## src/rtl/sm83_pkg.sv

```systemverilog
// Shared types and constants for the SM83 instruction-register front end:
// opcode class encoding, special opcodes and the queue FSM state type.
package sm83_pkg;

  localparam int SM83_WORD_SIZE   = 8;
  localparam int SM83_QUEUE_DEPTH = 2;

  // Coarse opcode class handed to the sequencer alongside ir.
  typedef enum logic [2:0] {
    CLS_NOP  = 3'd0,
    CLS_ALU  = 3'd1,
    CLS_LD8  = 3'd2,
    CLS_LD16 = 3'd3,
    CLS_JUMP = 3'd4,
    CLS_CB   = 3'd5,
    CLS_MISC = 3'd6
  } sm83_opc_class_t;

  localparam logic [7:0] OPC_PREFIX_CB = 8'hCB;
  localparam logic [7:0] OPC_HALT      = 8'h76;

  typedef enum logic [1:0] {
    ST_FETCH  = 2'd0,
    ST_PREFIX = 2'd1,
    ST_ISSUE  = 2'd2,
    ST_HALT   = 2'd3
  } ir_state_t;

  // HALT only exists in the unprefixed bank; CB 0x76 is BIT 6,(HL).
  function automatic logic is_halt_opcode(input logic cb, input logic [7:0] opcode);
    return !cb && (opcode == OPC_HALT);
  endfunction

endpackage

```

## src/rtl/sm83_ir_queue_if.sv

```systemverilog
// Bundle of the fetch-side and issue-side signals of the instruction queue.
// slave is the queue itself, master is the fetch unit / sequencer side.
interface sm83_ir_queue_if #(
  parameter int WORD_SIZE = 8
) ();
  import sm83_pkg::*;

  logic                 fetch_valid;
  logic [WORD_SIZE-1:0] fetch_data;
  logic                 fetch_ready;
  logic                 flush;
  logic                 issue_valid;
  logic                 issue_ready;
  logic [WORD_SIZE-1:0] ir;
  logic                 bank_cb;
  sm83_opc_class_t      op_class;
  logic [1:0]           imm_len;
  logic                 irq_pending;
  logic                 ime;
  logic                 in_halt;
  logic                 halt_bug;

  modport master (
    output fetch_valid, fetch_data, flush, issue_ready, irq_pending, ime,
    input  fetch_ready, issue_valid, ir, bank_cb, op_class, imm_len, in_halt, halt_bug
  );

  modport slave (
    input  fetch_valid, fetch_data, flush, issue_ready, irq_pending, ime,
    output fetch_ready, issue_valid, ir, bank_cb, op_class, imm_len, in_halt, halt_bug
  );

endinterface

```

## src/rtl/sm83_ir_class.sv

```systemverilog
// Combinational opcode classifier: maps {bank_cb, opcode} to a coarse class
// and the number of immediate bytes that follow the opcode in the stream.
// Decoding uses the usual x/y/z split of the opcode (x=[7:6], y=[5:3], z=[2:0]).
module sm83_ir_class
  import sm83_pkg::*;
(
  input  logic            bank_cb,
  input  logic [7:0]      opcode,
  output sm83_opc_class_t op_class,
  output logic [1:0]      imm_len
);

  logic [1:0] x;
  logic [2:0] y;
  logic [2:0] z;

  assign x = opcode[7:6];
  assign y = opcode[5:3];
  assign z = opcode[2:0];

  // Class decode; CB bank is uniform, unprefixed bank splits by quadrant.
  always_comb begin
    op_class = CLS_MISC;
    if (bank_cb) begin
      op_class = CLS_CB;
    end else if (opcode == 8'h00) begin
      op_class = CLS_NOP;
    end else if (opcode == OPC_HALT) begin
      op_class = CLS_MISC;
    end else begin
      case (x)
        2'b01: op_class = CLS_LD8;
        2'b10: op_class = CLS_ALU;
        2'b00: begin
          case (z)
            3'd0: begin
              if (y == 3'd1)      op_class = CLS_LD16;  // LD (nn),SP
              else if (y == 3'd2) op_class = CLS_MISC;  // STOP
              else                op_class = CLS_JUMP;  // JR family
            end
            3'd1:    op_class = y[0] ? CLS_ALU : CLS_LD16;  // ADD HL,rr / LD rr,nn
            3'd2,
            3'd6:    op_class = CLS_LD8;
            default: op_class = CLS_ALU;                   // INC/DEC, rotates, DAA...
          endcase
        end
        default: begin
          case (z)
            3'd0: begin
              if (y < 3'd4)                      op_class = CLS_JUMP;  // RET cc
              else if (y == 3'd5)                op_class = CLS_ALU;   // ADD SP,e
              else if (y == 3'd7)                op_class = CLS_LD16;  // LD HL,SP+e
              else                               op_class = CLS_LD8;   // LDH
            end
            3'd1: begin
              if (!y[0] || y == 3'd7)            op_class = CLS_LD16;  // POP, LD SP,HL
              else                               op_class = CLS_JUMP;  // RET, RETI, JP HL
            end
            3'd2:    op_class = (y < 3'd4) ? CLS_JUMP : CLS_LD8;
            3'd3:    op_class = (y == 3'd0) ? CLS_JUMP : CLS_MISC;
            3'd4:    op_class = (y < 3'd4) ? CLS_JUMP : CLS_MISC;
            3'd5: begin
              if (!y[0])                         op_class = CLS_LD16;  // PUSH
              else if (y == 3'd1)                op_class = CLS_JUMP;  // CALL nn
              else                               op_class = CLS_MISC;
            end
            3'd6:    op_class = CLS_ALU;
            default: op_class = CLS_JUMP;                              // RST
          endcase
        end
      endcase
    end
  end

  // Immediate length decode; CB-bank opcodes never carry immediates.
  always_comb begin
    imm_len = 2'd0;
    if (!bank_cb) begin
      if (x == 2'b00) begin
        if (z == 3'd1 && !y[0])               imm_len = 2'd2;  // LD rr,nn
        else if (z == 3'd0 && y == 3'd1)      imm_len = 2'd2;  // LD (nn),SP
        else if (z == 3'd6)                   imm_len = 2'd1;  // LD r,n
        else if (z == 3'd0 && y >= 3'd2)      imm_len = 2'd1;  // STOP, JR
      end else if (x == 2'b11) begin
        if (z == 3'd6)                        imm_len = 2'd1;  // ALU A,n
        else if (z == 3'd0 && y >= 3'd4)      imm_len = 2'd1;  // LDH, ADD SP / LD HL,SP+e
        else if (z == 3'd2 && (y < 3'd4 || y == 3'd5 || y == 3'd7))
                                              imm_len = 2'd2;  // JP cc, LD (nn),A / A,(nn)
        else if (z == 3'd3 && y == 3'd0)      imm_len = 2'd2;  // JP nn
        else if (z == 3'd4 && y < 3'd4)       imm_len = 2'd2;  // CALL cc
        else if (z == 3'd5 && y == 3'd1)      imm_len = 2'd2;  // CALL nn
      end
    end
  end

endmodule

```

## src/rtl/sm83_ir_queue.sv

```systemverilog
// Instruction-register front end: a small prefetch FIFO feeding a
// FETCH/PREFIX/ISSUE/HALT state machine that folds the CB prefix, classifies
// the opcode and presents it on a valid/ready handshake. Also owns HALT and
// the HALT-bug replay, where the byte after HALT is read without being popped.
module sm83_ir_queue
  import sm83_pkg::*;
#(
  parameter int WORD_SIZE   = SM83_WORD_SIZE,
  parameter int QUEUE_DEPTH = SM83_QUEUE_DEPTH
) (
  input  logic           clk,
  input  logic           nreset,
  sm83_ir_queue_if.slave bus
);

  localparam int PTR_W = $clog2(QUEUE_DEPTH);
  localparam int CNT_W = PTR_W + 1;

  // FIFO storage and bookkeeping
  logic [WORD_SIZE-1:0] mem_q [QUEUE_DEPTH];
  logic [PTR_W-1:0]     rd_ptr_q, rd_ptr_d;
  logic [PTR_W-1:0]     wr_ptr_q, wr_ptr_d;
  logic [CNT_W-1:0]     count_q, count_d;
  logic                 replay_q, replay_d;

  // FSM and registered issue outputs
  ir_state_t            state_q, state_d;
  logic [WORD_SIZE-1:0] ir_q, ir_d;
  logic                 bank_cb_q, bank_cb_d;
  sm83_opc_class_t      op_class_q, op_class_d;
  logic [1:0]           imm_len_q, imm_len_d;
  logic                 halt_bug_q, halt_bug_d;

  logic                 fifo_empty;
  logic                 fifo_full;
  logic                 fifo_push;
  logic                 fifo_pop;
  logic                 pop_advance;
  logic [WORD_SIZE-1:0] head_byte;
  sm83_opc_class_t      head_class;
  logic [1:0]           head_imm_len;

  assign fifo_empty = (count_q == '0);
  assign fifo_full  = (count_q == CNT_W'(QUEUE_DEPTH));
  assign head_byte  = mem_q[rd_ptr_q];

  // The classifier sees the head byte in the bank it will be issued from.
  sm83_ir_class u_class (
    .bank_cb  (state_q == ST_PREFIX),
    .opcode   (head_byte[7:0]),
    .op_class (head_class),
    .imm_len  (head_imm_len)
  );

  // Next-state, FIFO pointer and issue-register logic.
  always_comb begin
    state_d     = state_q;
    rd_ptr_d    = rd_ptr_q;
    wr_ptr_d    = wr_ptr_q;
    count_d     = count_q;
    replay_d    = replay_q;
    ir_d        = ir_q;
    bank_cb_d   = bank_cb_q;
    op_class_d  = op_class_q;
    imm_len_d   = imm_len_q;
    halt_bug_d  = 1'b0;
    fifo_push   = bus.fetch_valid && !fifo_full;
    fifo_pop    = 1'b0;
    pop_advance = 1'b0;

    if (bus.flush) begin
      state_d   = ST_FETCH;
      rd_ptr_d  = '0;
      wr_ptr_d  = '0;
      count_d   = '0;
      replay_d  = 1'b0;
      bank_cb_d = 1'b0;
      fifo_push = 1'b0;
    end else begin
      case (state_q)
        ST_FETCH: begin
          if (!fifo_empty) begin
            fifo_pop = 1'b1;
            if (head_byte == WORD_SIZE'(OPC_PREFIX_CB)) begin
              state_d   = ST_PREFIX;
              bank_cb_d = 1'b1;
            end else begin
              state_d    = ST_ISSUE;
              ir_d       = head_byte;
              bank_cb_d  = 1'b0;
              op_class_d = head_class;
              imm_len_d  = head_imm_len;
            end
          end
        end
        ST_PREFIX: begin
          // Any byte after the prefix, including 0xCB, is a CB-bank opcode.
          if (!fifo_empty) begin
            fifo_pop   = 1'b1;
            state_d    = ST_ISSUE;
            ir_d       = head_byte;
            op_class_d = head_class;
            imm_len_d  = head_imm_len;
          end
        end
        ST_ISSUE: begin
          if (bus.issue_ready) begin
            if (is_halt_opcode(bank_cb_q, ir_q[7:0])) begin
              if (bus.irq_pending && !bus.ime) begin
                state_d    = ST_FETCH;
                replay_d   = 1'b1;
                halt_bug_d = 1'b1;
              end else if (bus.irq_pending) begin
                state_d = ST_FETCH;
              end else begin
                state_d = ST_HALT;
              end
            end else begin
              state_d = ST_FETCH;
            end
          end
        end
        ST_HALT: begin
          if (bus.irq_pending) begin
            state_d = ST_FETCH;
          end
        end
        default: state_d = ST_FETCH;
      endcase

      // A replayed pop reads the head but leaves it in the FIFO.
      if (fifo_pop) begin
        if (replay_q) begin
          replay_d = 1'b0;
        end else begin
          pop_advance = 1'b1;
          rd_ptr_d    = rd_ptr_q + PTR_W'(1);
        end
      end

      if (fifo_push) begin
        wr_ptr_d = wr_ptr_q + PTR_W'(1);
      end

      case ({fifo_push, pop_advance})
        2'b10:   count_d = count_q + CNT_W'(1);
        2'b01:   count_d = count_q - CNT_W'(1);
        default: count_d = count_q;
      endcase
    end
  end

  // Control and issue registers, cleared immediately on reset assertion.
  always_ff @(posedge clk or negedge nreset) begin
    if (!nreset) begin
      state_q    <= ST_FETCH;
      rd_ptr_q   <= '0;
      wr_ptr_q   <= '0;
      count_q    <= '0;
      replay_q   <= 1'b0;
      ir_q       <= '0;
      bank_cb_q  <= 1'b0;
      op_class_q <= CLS_NOP;
      imm_len_q  <= 2'd0;
      halt_bug_q <= 1'b0;
    end else begin
      state_q    <= state_d;
      rd_ptr_q   <= rd_ptr_d;
      wr_ptr_q   <= wr_ptr_d;
      count_q    <= count_d;
      replay_q   <= replay_d;
      ir_q       <= ir_d;
      bank_cb_q  <= bank_cb_d;
      op_class_q <= op_class_d;
      imm_len_q  <= imm_len_d;
      halt_bug_q <= halt_bug_d;
    end
  end

  // FIFO payload; entries are only read while the count says they are valid.
  always_ff @(posedge clk) begin
    if (fifo_push) begin
      mem_q[wr_ptr_q] <= bus.fetch_data;
    end
  end

  assign bus.fetch_ready = !fifo_full;
  assign bus.issue_valid = (state_q == ST_ISSUE);
  assign bus.in_halt     = (state_q == ST_HALT);
  assign bus.ir          = ir_q;
  assign bus.bank_cb     = bank_cb_q;
  assign bus.op_class    = op_class_q;
  assign bus.imm_len     = imm_len_q;
  assign bus.halt_bug    = halt_bug_q;

endmodule

```

## src/flat_wrapper.sv

```systemverilog
// flat-port wrapper written by rule: the top's interface ports become plain ports
module sm83_ir_queue_flat import sm83_pkg::*;
#(
  parameter int WORD_SIZE   = SM83_WORD_SIZE,
  parameter int QUEUE_DEPTH = SM83_QUEUE_DEPTH
)
  (clk, nreset, bus_fetch_valid, bus_fetch_data, bus_flush, bus_issue_ready, bus_irq_pending, bus_ime, bus_fetch_ready, bus_issue_valid, bus_ir, bus_bank_cb, bus_op_class, bus_imm_len, bus_in_halt, bus_halt_bug);
  sm83_ir_queue_if #(.WORD_SIZE(WORD_SIZE)) bus_i ();
  input  logic clk;
  input  logic nreset;
  input wire logic [$bits(bus_i.fetch_valid)-1:0] bus_fetch_valid;
  input wire logic [$bits(bus_i.fetch_data)-1:0] bus_fetch_data;
  input wire logic [$bits(bus_i.flush)-1:0] bus_flush;
  input wire logic [$bits(bus_i.issue_ready)-1:0] bus_issue_ready;
  input wire logic [$bits(bus_i.irq_pending)-1:0] bus_irq_pending;
  input wire logic [$bits(bus_i.ime)-1:0] bus_ime;
  output wire logic [$bits(bus_i.fetch_ready)-1:0] bus_fetch_ready;
  output wire logic [$bits(bus_i.issue_valid)-1:0] bus_issue_valid;
  output wire logic [$bits(bus_i.ir)-1:0] bus_ir;
  output wire logic [$bits(bus_i.bank_cb)-1:0] bus_bank_cb;
  output wire logic [$bits(bus_i.op_class)-1:0] bus_op_class;
  output wire logic [$bits(bus_i.imm_len)-1:0] bus_imm_len;
  output wire logic [$bits(bus_i.in_halt)-1:0] bus_in_halt;
  output wire logic [$bits(bus_i.halt_bug)-1:0] bus_halt_bug;
  assign bus_i.fetch_valid = bus_fetch_valid;
  assign bus_i.fetch_data = bus_fetch_data;
  assign bus_i.flush = bus_flush;
  assign bus_i.issue_ready = bus_issue_ready;
  assign bus_i.irq_pending = bus_irq_pending;
  assign bus_i.ime = bus_ime;
  assign bus_fetch_ready = bus_i.fetch_ready;
  assign bus_issue_valid = bus_i.issue_valid;
  assign bus_ir = bus_i.ir;
  assign bus_bank_cb = bus_i.bank_cb;
  assign bus_op_class = bus_i.op_class;
  assign bus_imm_len = bus_i.imm_len;
  assign bus_in_halt = bus_i.in_halt;
  assign bus_halt_bug = bus_i.halt_bug;
  sm83_ir_queue #(.WORD_SIZE(WORD_SIZE), .QUEUE_DEPTH(QUEUE_DEPTH)) u_core (.clk(clk), .nreset(nreset), .bus(bus_i));
endmodule
```

## config.mk

```make
export PLATFORM = asap7
export DESIGN_NAME = sm83_ir_queue_flat
export DESIGN_NICKNAME = d
export VERILOG_FILES = /design/src/rtl/sm83_pkg.sv /design/src/rtl/sm83_ir_queue_if.sv /design/src/rtl/sm83_ir_class.sv /design/src/rtl/sm83_ir_queue.sv /design/src/flat_wrapper.sv
export SDC_FILE = /design/constraint.sdc
export NUM_CORES = 1
export LEC_CHECK = 0
export BUFFER_PORTS_ARGS = -buffer_cell BUFx2_ASAP7_75t_R
export CELL_PAD_IN_SITES_DETAIL_PLACEMENT = 0
export CELL_PAD_IN_SITES_GLOBAL_PLACEMENT = 1
export CORE_MARGIN = 1.5
export CORE_UTILIZATION = 30
export CORNER = WC
export CTS_BUF_LIST = BUFx4_ASAP7_75t_R
export DETAILED_ROUTE_END_ITERATION = 10
export GPL_TIMING_DRIVEN = 0
export PLACE_DENSITY = 0.63
export SYNTH_ARGS = -nofsm -noshare
export SYNTH_HDL_FRONTEND = slang
export SYNTH_SLANG_ARGS = --single-unit
```

## constraint.sdc

```tcl
# times in ps, capacitances in fF
create_clock -name clk -period 540 [get_ports clk]
set_input_delay 0 -clock clk [delete_from_list [all_inputs] [get_ports clk]]
set_output_delay 0 -clock clk [all_outputs]
set_load 5 [all_outputs]
```

==> run metrics, run 1 <==
internal power 0.225 mW; leakage 444 nW; Async SR Flop Fraction 57.9%; Fin. Hold Viols 0; worst-margin pin slew 160 ps; clk sinks 38; Chip Height 13.7 um; Synthesis Warnings 1; number of global-route vias before repair 2,422; DP Worst Slack 11.2 ps; Avg Vias per Cell 6.12; CP Capture Type flop; DR WL M3 345 um; status finished clean; critical path startpoint category flop; Final setup violation count 0; share of cells above drive strength 1 43.6%; most frequent cells in the layout 82 x BUFx2, 30 x NAND2x1, 27 x INVx1, 27 x AO21x1, 27 x OA21x2; part of the cycle the worst path needs 96.3%; Design Power 0.392 mW; final slew viol count 0; Post-layout nets 381; Top Layer Used M5; total number of H-tree levels 2; clock latency on the worst-skew pair 81 ps; Setup WS post-layout 20.2 ps; starting density of the core 30.7%; Layout Skew 5.84 ps; RSZ-0062 raised after global routing false; Post-synth top flop DFFASRHQNx1; wire per inst 1.65 um; Worst slew margin 49.9%; largest net degree at the start of global routing 23; 1st-pass router iterations 2; Gate power share 60.2%; commonest non-fill, non-tap cell in the layout BUFx2; core footprint 113 um2; Die W 13.7 um; Fin Setup TNS 0 ps; top-area cell type share of the netlist area 24.1%; hpwl dp 545 um; Netlist cell types 36; # fillers 590; Worst EP required 596 ps; drc violations 0; Peak supply drop 3370 uV; std cell rows 39; full die area 189 um2; global route total overflow 0; first-pass GRT wire length 1.18 mm; n_diodes 0; clock share of power 9.7%; dominant cells by area after synthesis DFFASRHQNx1 24%, DFFHQNx1 13%, OA21x2 8.0%; Mapped Cells 270; pwr/cell area 9030 mW/mm2; CTS Buffer Depth 2; post-layout util 38.6%; Mean Syn Cell Area 0.128 um2; M2 WL 332 um; Placer Congestion 0.545; Vias 2,723; Min-Delay Path Class input pin to flop; WL final 734 um; max_cap viols 0; fin crit period 520 ps; Sw Ratio 42.5%; fmax 1920 MHz; CTS tree done; CP Max Fanout 10; Seq/Total Area, Yosys 37.6%; Root Buffer BUFx4; routed wl M4 42 um; mapped cell area 34.6 um2; area delta synth->final 25.6%; CTS Buf Count 5; Seq pwr share 30.1%; CP Data Arrival Time 576 ps; GR Util All Layers 4.68%; critical path class flop to flop; Ports 33; Port Buffer Count 31; leading area contributor after synthesis DFFASRHQNx1; clk slew on worst S/H paths 37 ps; antenna-violating nets left 0; starting DRC count in detailed routing 40; Seq cells post-synth 38; Psw 0.167 mW
[final cells by class]
| cell class | instances | area (um2) | area share [%] |
|---|---|---|---|
| Tie cell | 22 | 0.962 | 2.21 |
| Clock inverter | 3 | 0.204 | 0.469 |
| Tap cell | 78 | 2.27 | 5.23 |
| Clock buffer | 5 | 0.510 | 1.17 |
| Inverter | 28 | 1.24 | 2.85 |
| Multi-Input combinational cell | 186 | 18.9 | 43.5 |
| Sequential cell | 38 | 13.0 | 29.9 |
| Timing Repair Buffer | 68 | 4.96 | 11.4 |
| Buffer | 17 | 1.40 | 3.22 |
[metrics by stage]
step	area, um2	std cells	hold slack (ps)
finish	43.5	445	1.99
global route	43.5	445	0.0299
CTS	43.3	442	0.370
detailed placement	40.1	400	34.3
global placement	40.1	400	34.0
floorplan	35.5	291	-28.2
[power groups by stage]
stage,clock network (mW),registers (mW),logic (mW)
floorplan,0,0.117,0.197
global placement,0,0.121,0.231
detailed placement,0,0.121,0.232
CTS,0.0388,0.119,0.236
global route,0.0413,0.120,0.249
finish,0.0380,0.118,0.236
[sequential cells by signal, summed over array words and instances (netlist names)]
register and flops:
u_core.mem_q 16, u_core.replay_q 1, u_core.bus.imm_len 2, u_core.bus.ir 8, u_core.bus.op_class 3, u_core.wr_ptr_q 1
u_core.bus.halt_bug 1, u_core.rd_ptr_q 1, u_core.count_q 2, u_core.state_q 2, u_core.bus.bank_cb 1
[critical path, cell delays in order, from the launching register on]
cell         delay [ps]
DFFASRHQNx1         125
BUFx2                53
NOR2x1               17
AO32x1               63
AND5x2               86
AO21x1               43
BUFx3                51
AO221x2              55
[repair_timing]
action / 4_1_cts / 5_1_grt
resized for setup: 0 / 0
endpoints found under the hold margin: 44 / 2
endpoints found under the setup margin: 0 / 2
hold buffers: 34 / 2
setup buffers: 0 / 1
[worst paths after layout]
path,start,end,slack [ps],cells past startpoint
max in group asynchronous,nreset,u_core.bus.ir[1],489,4
worst max register to register,u_core.rd_ptr_q,u_core.bus.imm_len[1],20,7
worst min-delay path,bus_fetch_data[3],u_core.mem_q[0][3],2,4
worst max-delay path,u_core.rd_ptr_q,u_core.bus.imm_len[1],20,7
worst min register to register,u_core.mem_q[1][7],u_core.mem_q[1][7],102,2
min in group asynchronous,nreset,u_core.bus.op_class[1],8,4
[synthesized netlist by cell type (2+ instances only)]
cell,number
INVx1,27
OR4x1,7
AO21x1,27
AOI211x1,2
XNOR2x2,3
BUFx6f,2
DFFASRHQNx1,22
AND2x2,23
AND4x1,4
AO32x1,4
AND3x1,6
AOI21x1,6
BUFx2,14
OR2x2,4
DFFHQNx1,16
NOR2x1,13
OR3x1,9
OA21x2,27
NAND2x1,30
OAI21x1,2
AO221x1,3
OA211x2,3
OR5x1,2
AND5x1,2
[per-layer routing]
| layer | vias up | GRT usage (%) |
|---|---|---|
| M1 | 1092 | - |
| M6 | 0 | 0 |
| M4 | 20 | 1.30 |
| M3 | 122 | 9.01 |
| M5 | 0 | 1.10 |
| M7 | - | 0 |
| M2 | 1489 | 11.3 |
[logic make-up after synthesis]
| family | count (synthesis) | synth area share, % |
|---|---|---|
| flops | 38 | 37.6 |
| other cells | 1 | 0.126 |
| compound gates | 80 | 25.1 |
| simple gates | 102 | 27.8 |
| xor+xnor | 4 | 1.85 |
| buf+inv | 45 | 7.62 |
Power figures use the tool's default switching activity.
==> inputs of run 2 (changes only) <==
--- a/config.mk
+++ b/config.mk
@@ -8,6 +8,7 @@
 export BUFFER_PORTS_ARGS = -buffer_cell BUFx2_ASAP7_75t_R
 export CELL_PAD_IN_SITES_DETAIL_PLACEMENT = 0
 export CELL_PAD_IN_SITES_GLOBAL_PLACEMENT = 1
+export CORE_ASPECT_RATIO = 0.9
 export CORE_MARGIN = 1.5
 export CORE_UTILIZATION = 30
 export CORNER = WC
==> constraint.sdc (replaced) <==
# times in ps, capacitances in fF
create_clock -name clk -period 540 [get_ports clk]
set_input_delay 81 -clock clk [delete_from_list [all_inputs] [get_ports clk]]
set_output_delay 81 -clock clk [all_outputs]
set_load 5 [all_outputs]
==> run 2 against run 1 <==
  * Clock skew shrank 0.14 ps
  * Count of clock-buffer cells in the layout up 2
  * Core utilization shrank 2.4 points
  * Sequential power about the same
  * Combinational power decreased by 2%
  * Hold slack improved by 20 ps
  * Non-clock buffer count is 36 lower
  * Die area is essentially flat
  * Clock power grew 4%
  * Sequential share of layout area rose by 2.0 points
  * Cell area down 6.2%
  * Final cell count decreased by 9.0%
  * Largest cell class unchanged
  * Largest power group unchanged
  * Highest routed layer unchanged
==> run metrics, run 2 (synthesis results as in run 1) <==
worst-margin pin slew 156 ps (-4.41 ps); Ports 33 (unchanged); global route total overflow 0 (unchanged); Post-CTS Resized 0 (unchanged); Vias 2,499 (-8.2%); clk sinks 38 (unchanged); Chip Height 13.2 um (-4.0%); reg2reg path depth 7 (unchanged); pwr/cell area 9550 mW/mm2 (+5.8%); GR Util All Layers 4.76% (+0.084 points); final cell count without fillers 405 (-9.0%); largest net degree at the start of global routing 23 (unchanged); Layout Skew 5.70 ps (-0.138 ps); critical path startpoint category flop; full die area 189 um2 (about the same); fmax 1930 MHz (+0.23%); drc violations 0 (unchanged); Peak supply drop 3750 uV (+11%); commonest non-fill, non-tap cell in the layout BUFx2; RSZ-0062 raised after global routing false; core footprint 113 um2 (+0.14%); starting density of the core 30.7% (-0.044 points); DP Worst Slack 10.7 ps (-0.559 ps); Fin Setup TNS 0 ps (unchanged); Reg-to-Reg Start u_core.rd_ptr_q; 1st-pass router iterations 4 (+2); fin area 40.8 um2 (-6.2%); placed cells 396 (-1.0%); clk slew on worst S/H paths 35 ps (-2 ps); CP Max Fanout 10 (unchanged); crit path max-delay cell type DFFASRHQNx1; post-layout util 36.2% (-2.4 points); WL final 730 um (-0.54%); Port Buffer Count 31 (unchanged); Design Power 0.390 mW (-0.71%); slowest stage delay, CP 123 ps (about the same); leakage 408 nW (-8.2%); max reg flops 16 (unchanged); hpwl dp 560 um (+2.7%); Top reg by flops u_core.mem_q; Worst slew margin 51.2% (+1.4 points); RR Endpoint u_core.bus.imm_len[1]; Min-Delay Path Class input pin to asynchronous set/reset pin; worst-path cell chain BUFx2 -> NOR2x1 -> AO32x1 -> AND5x2 -> AO21x1 -> BUFx3 -> AO221x2; CTS tree done; reg-to-reg slack, setup 21 ps (about the same); Root Buffer BUFx4; total number of H-tree levels 2 (unchanged); critical path class flop to flop; Setup WS post-layout 21.4 ps (+1.17 ps); part of the cycle the worst path needs 96.0% (-0.22 points); max_cap viols 0 (unchanged); Avg Vias per Cell 6.17 (+0.84%); n_diodes 0 (unchanged); area delta synth->final 17.9%; CTS Buf Count 5 (unchanged); std cell rows 37 (-5.1%); clock latency on the worst-skew pair 80 ps (about the same); status finished clean; first-pass GRT wire length 1.20 mm (+1.0%); share of cells above drive strength 1 37.5% (-6.1 points); number of global-route vias before repair 2,409 (-0.54%); CTS Buffer Depth 2 (unchanged); CP Capture Type flop; dpl cell area 39.9 um2 (-0.29%); antenna-violating nets left 0 (unchanged); starting DRC count in detailed routing 46 (+15%); Fin. Hold Viols 0 (unchanged); Post-layout nets 345 (-9.4%); CP Data Arrival Time 572 ps (-3 ps); Placer Congestion 0.535 (-1.8%); final slew viol count 0 (unchanged); Worst EP required 594 ps (-2 ps); Die W 14.3 um (+4.2%); wire per inst 1.80 um (+9.3%); most frequent cells in the layout 46 x BUFx2, 30 x NAND2x1, 27 x INVx1, 27 x AO21x1, 27 x OA21x2; Final setup violation count 0 (unchanged); hold slack final 21.8 ps (+19.9 ps); fin crit period 519 ps (-1.17 ps)
==> run 2: worst max path at each step <==
stage                         start               endpoint  slack, ps  depth (start not counted)
detailed placement  u_core.rd_ptr_q  u_core.bus.imm_len[1]         11                          7
floorplan           u_core.rd_ptr_q  u_core.bus.imm_len[1]         52                          7
finish              u_core.rd_ptr_q  u_core.bus.imm_len[1]         21                          7
global route        u_core.rd_ptr_q  u_core.bus.imm_len[1]          6                          7
global placement    u_core.rd_ptr_q  u_core.bus.imm_len[1]          9                          7
CTS                 u_core.rd_ptr_q  u_core.bus.imm_len[1]          7                          7
==> run 2: layout make-up <==
| class | count | area (um2) |
|---|---|---|
| clock buffers | 7 | 0.714 |
| repair buffers | 32 | 2.33 |
| multi-input cells | 186 | 18.9 |
| well taps | 74 | 2.16 |
| flip-flops and latches | 38 | 13.0 |
| tie cells | 22 | 0.962 |
| plain buffers | 17 | 1.40 |
| fillers | 619 | 72.0 |
| clock inverters | 1 | 0.0583 |
| inverters | 28 | 1.24 |
==> run 2: repair_timing <==
item / CTS / global route
hold buffers: 0 / 0
setup endpoints to repair: 0 / 1
endpoints found under the hold margin: 0 / 0
setup buffers: 0 / 1
==> run 2: power by group <==
part / internal [mW] / leakage, nW / switching, mW
clock network: 0.0186 / 12.3 / 0.0210
logic: 0.111 / 295 / 0.121
registers: 0.0967 / 101 / 0.0212
==> run 2: critical path, delay by kind of cell (launching register included) <==
family,cells,cell delay [ps]
buffers and inverters,2,103
and+or+nand+nor,2,103
AOI/OAI and AO/OA,3,161
DFF,1,123
==> run 2: layer usage <==
metal	global-route usage (%)	wire (um)
M4	1.34	30
M5	0.879	13
M3	8.92	331
M7	0	0
M6	0	0
M2	12.0	355
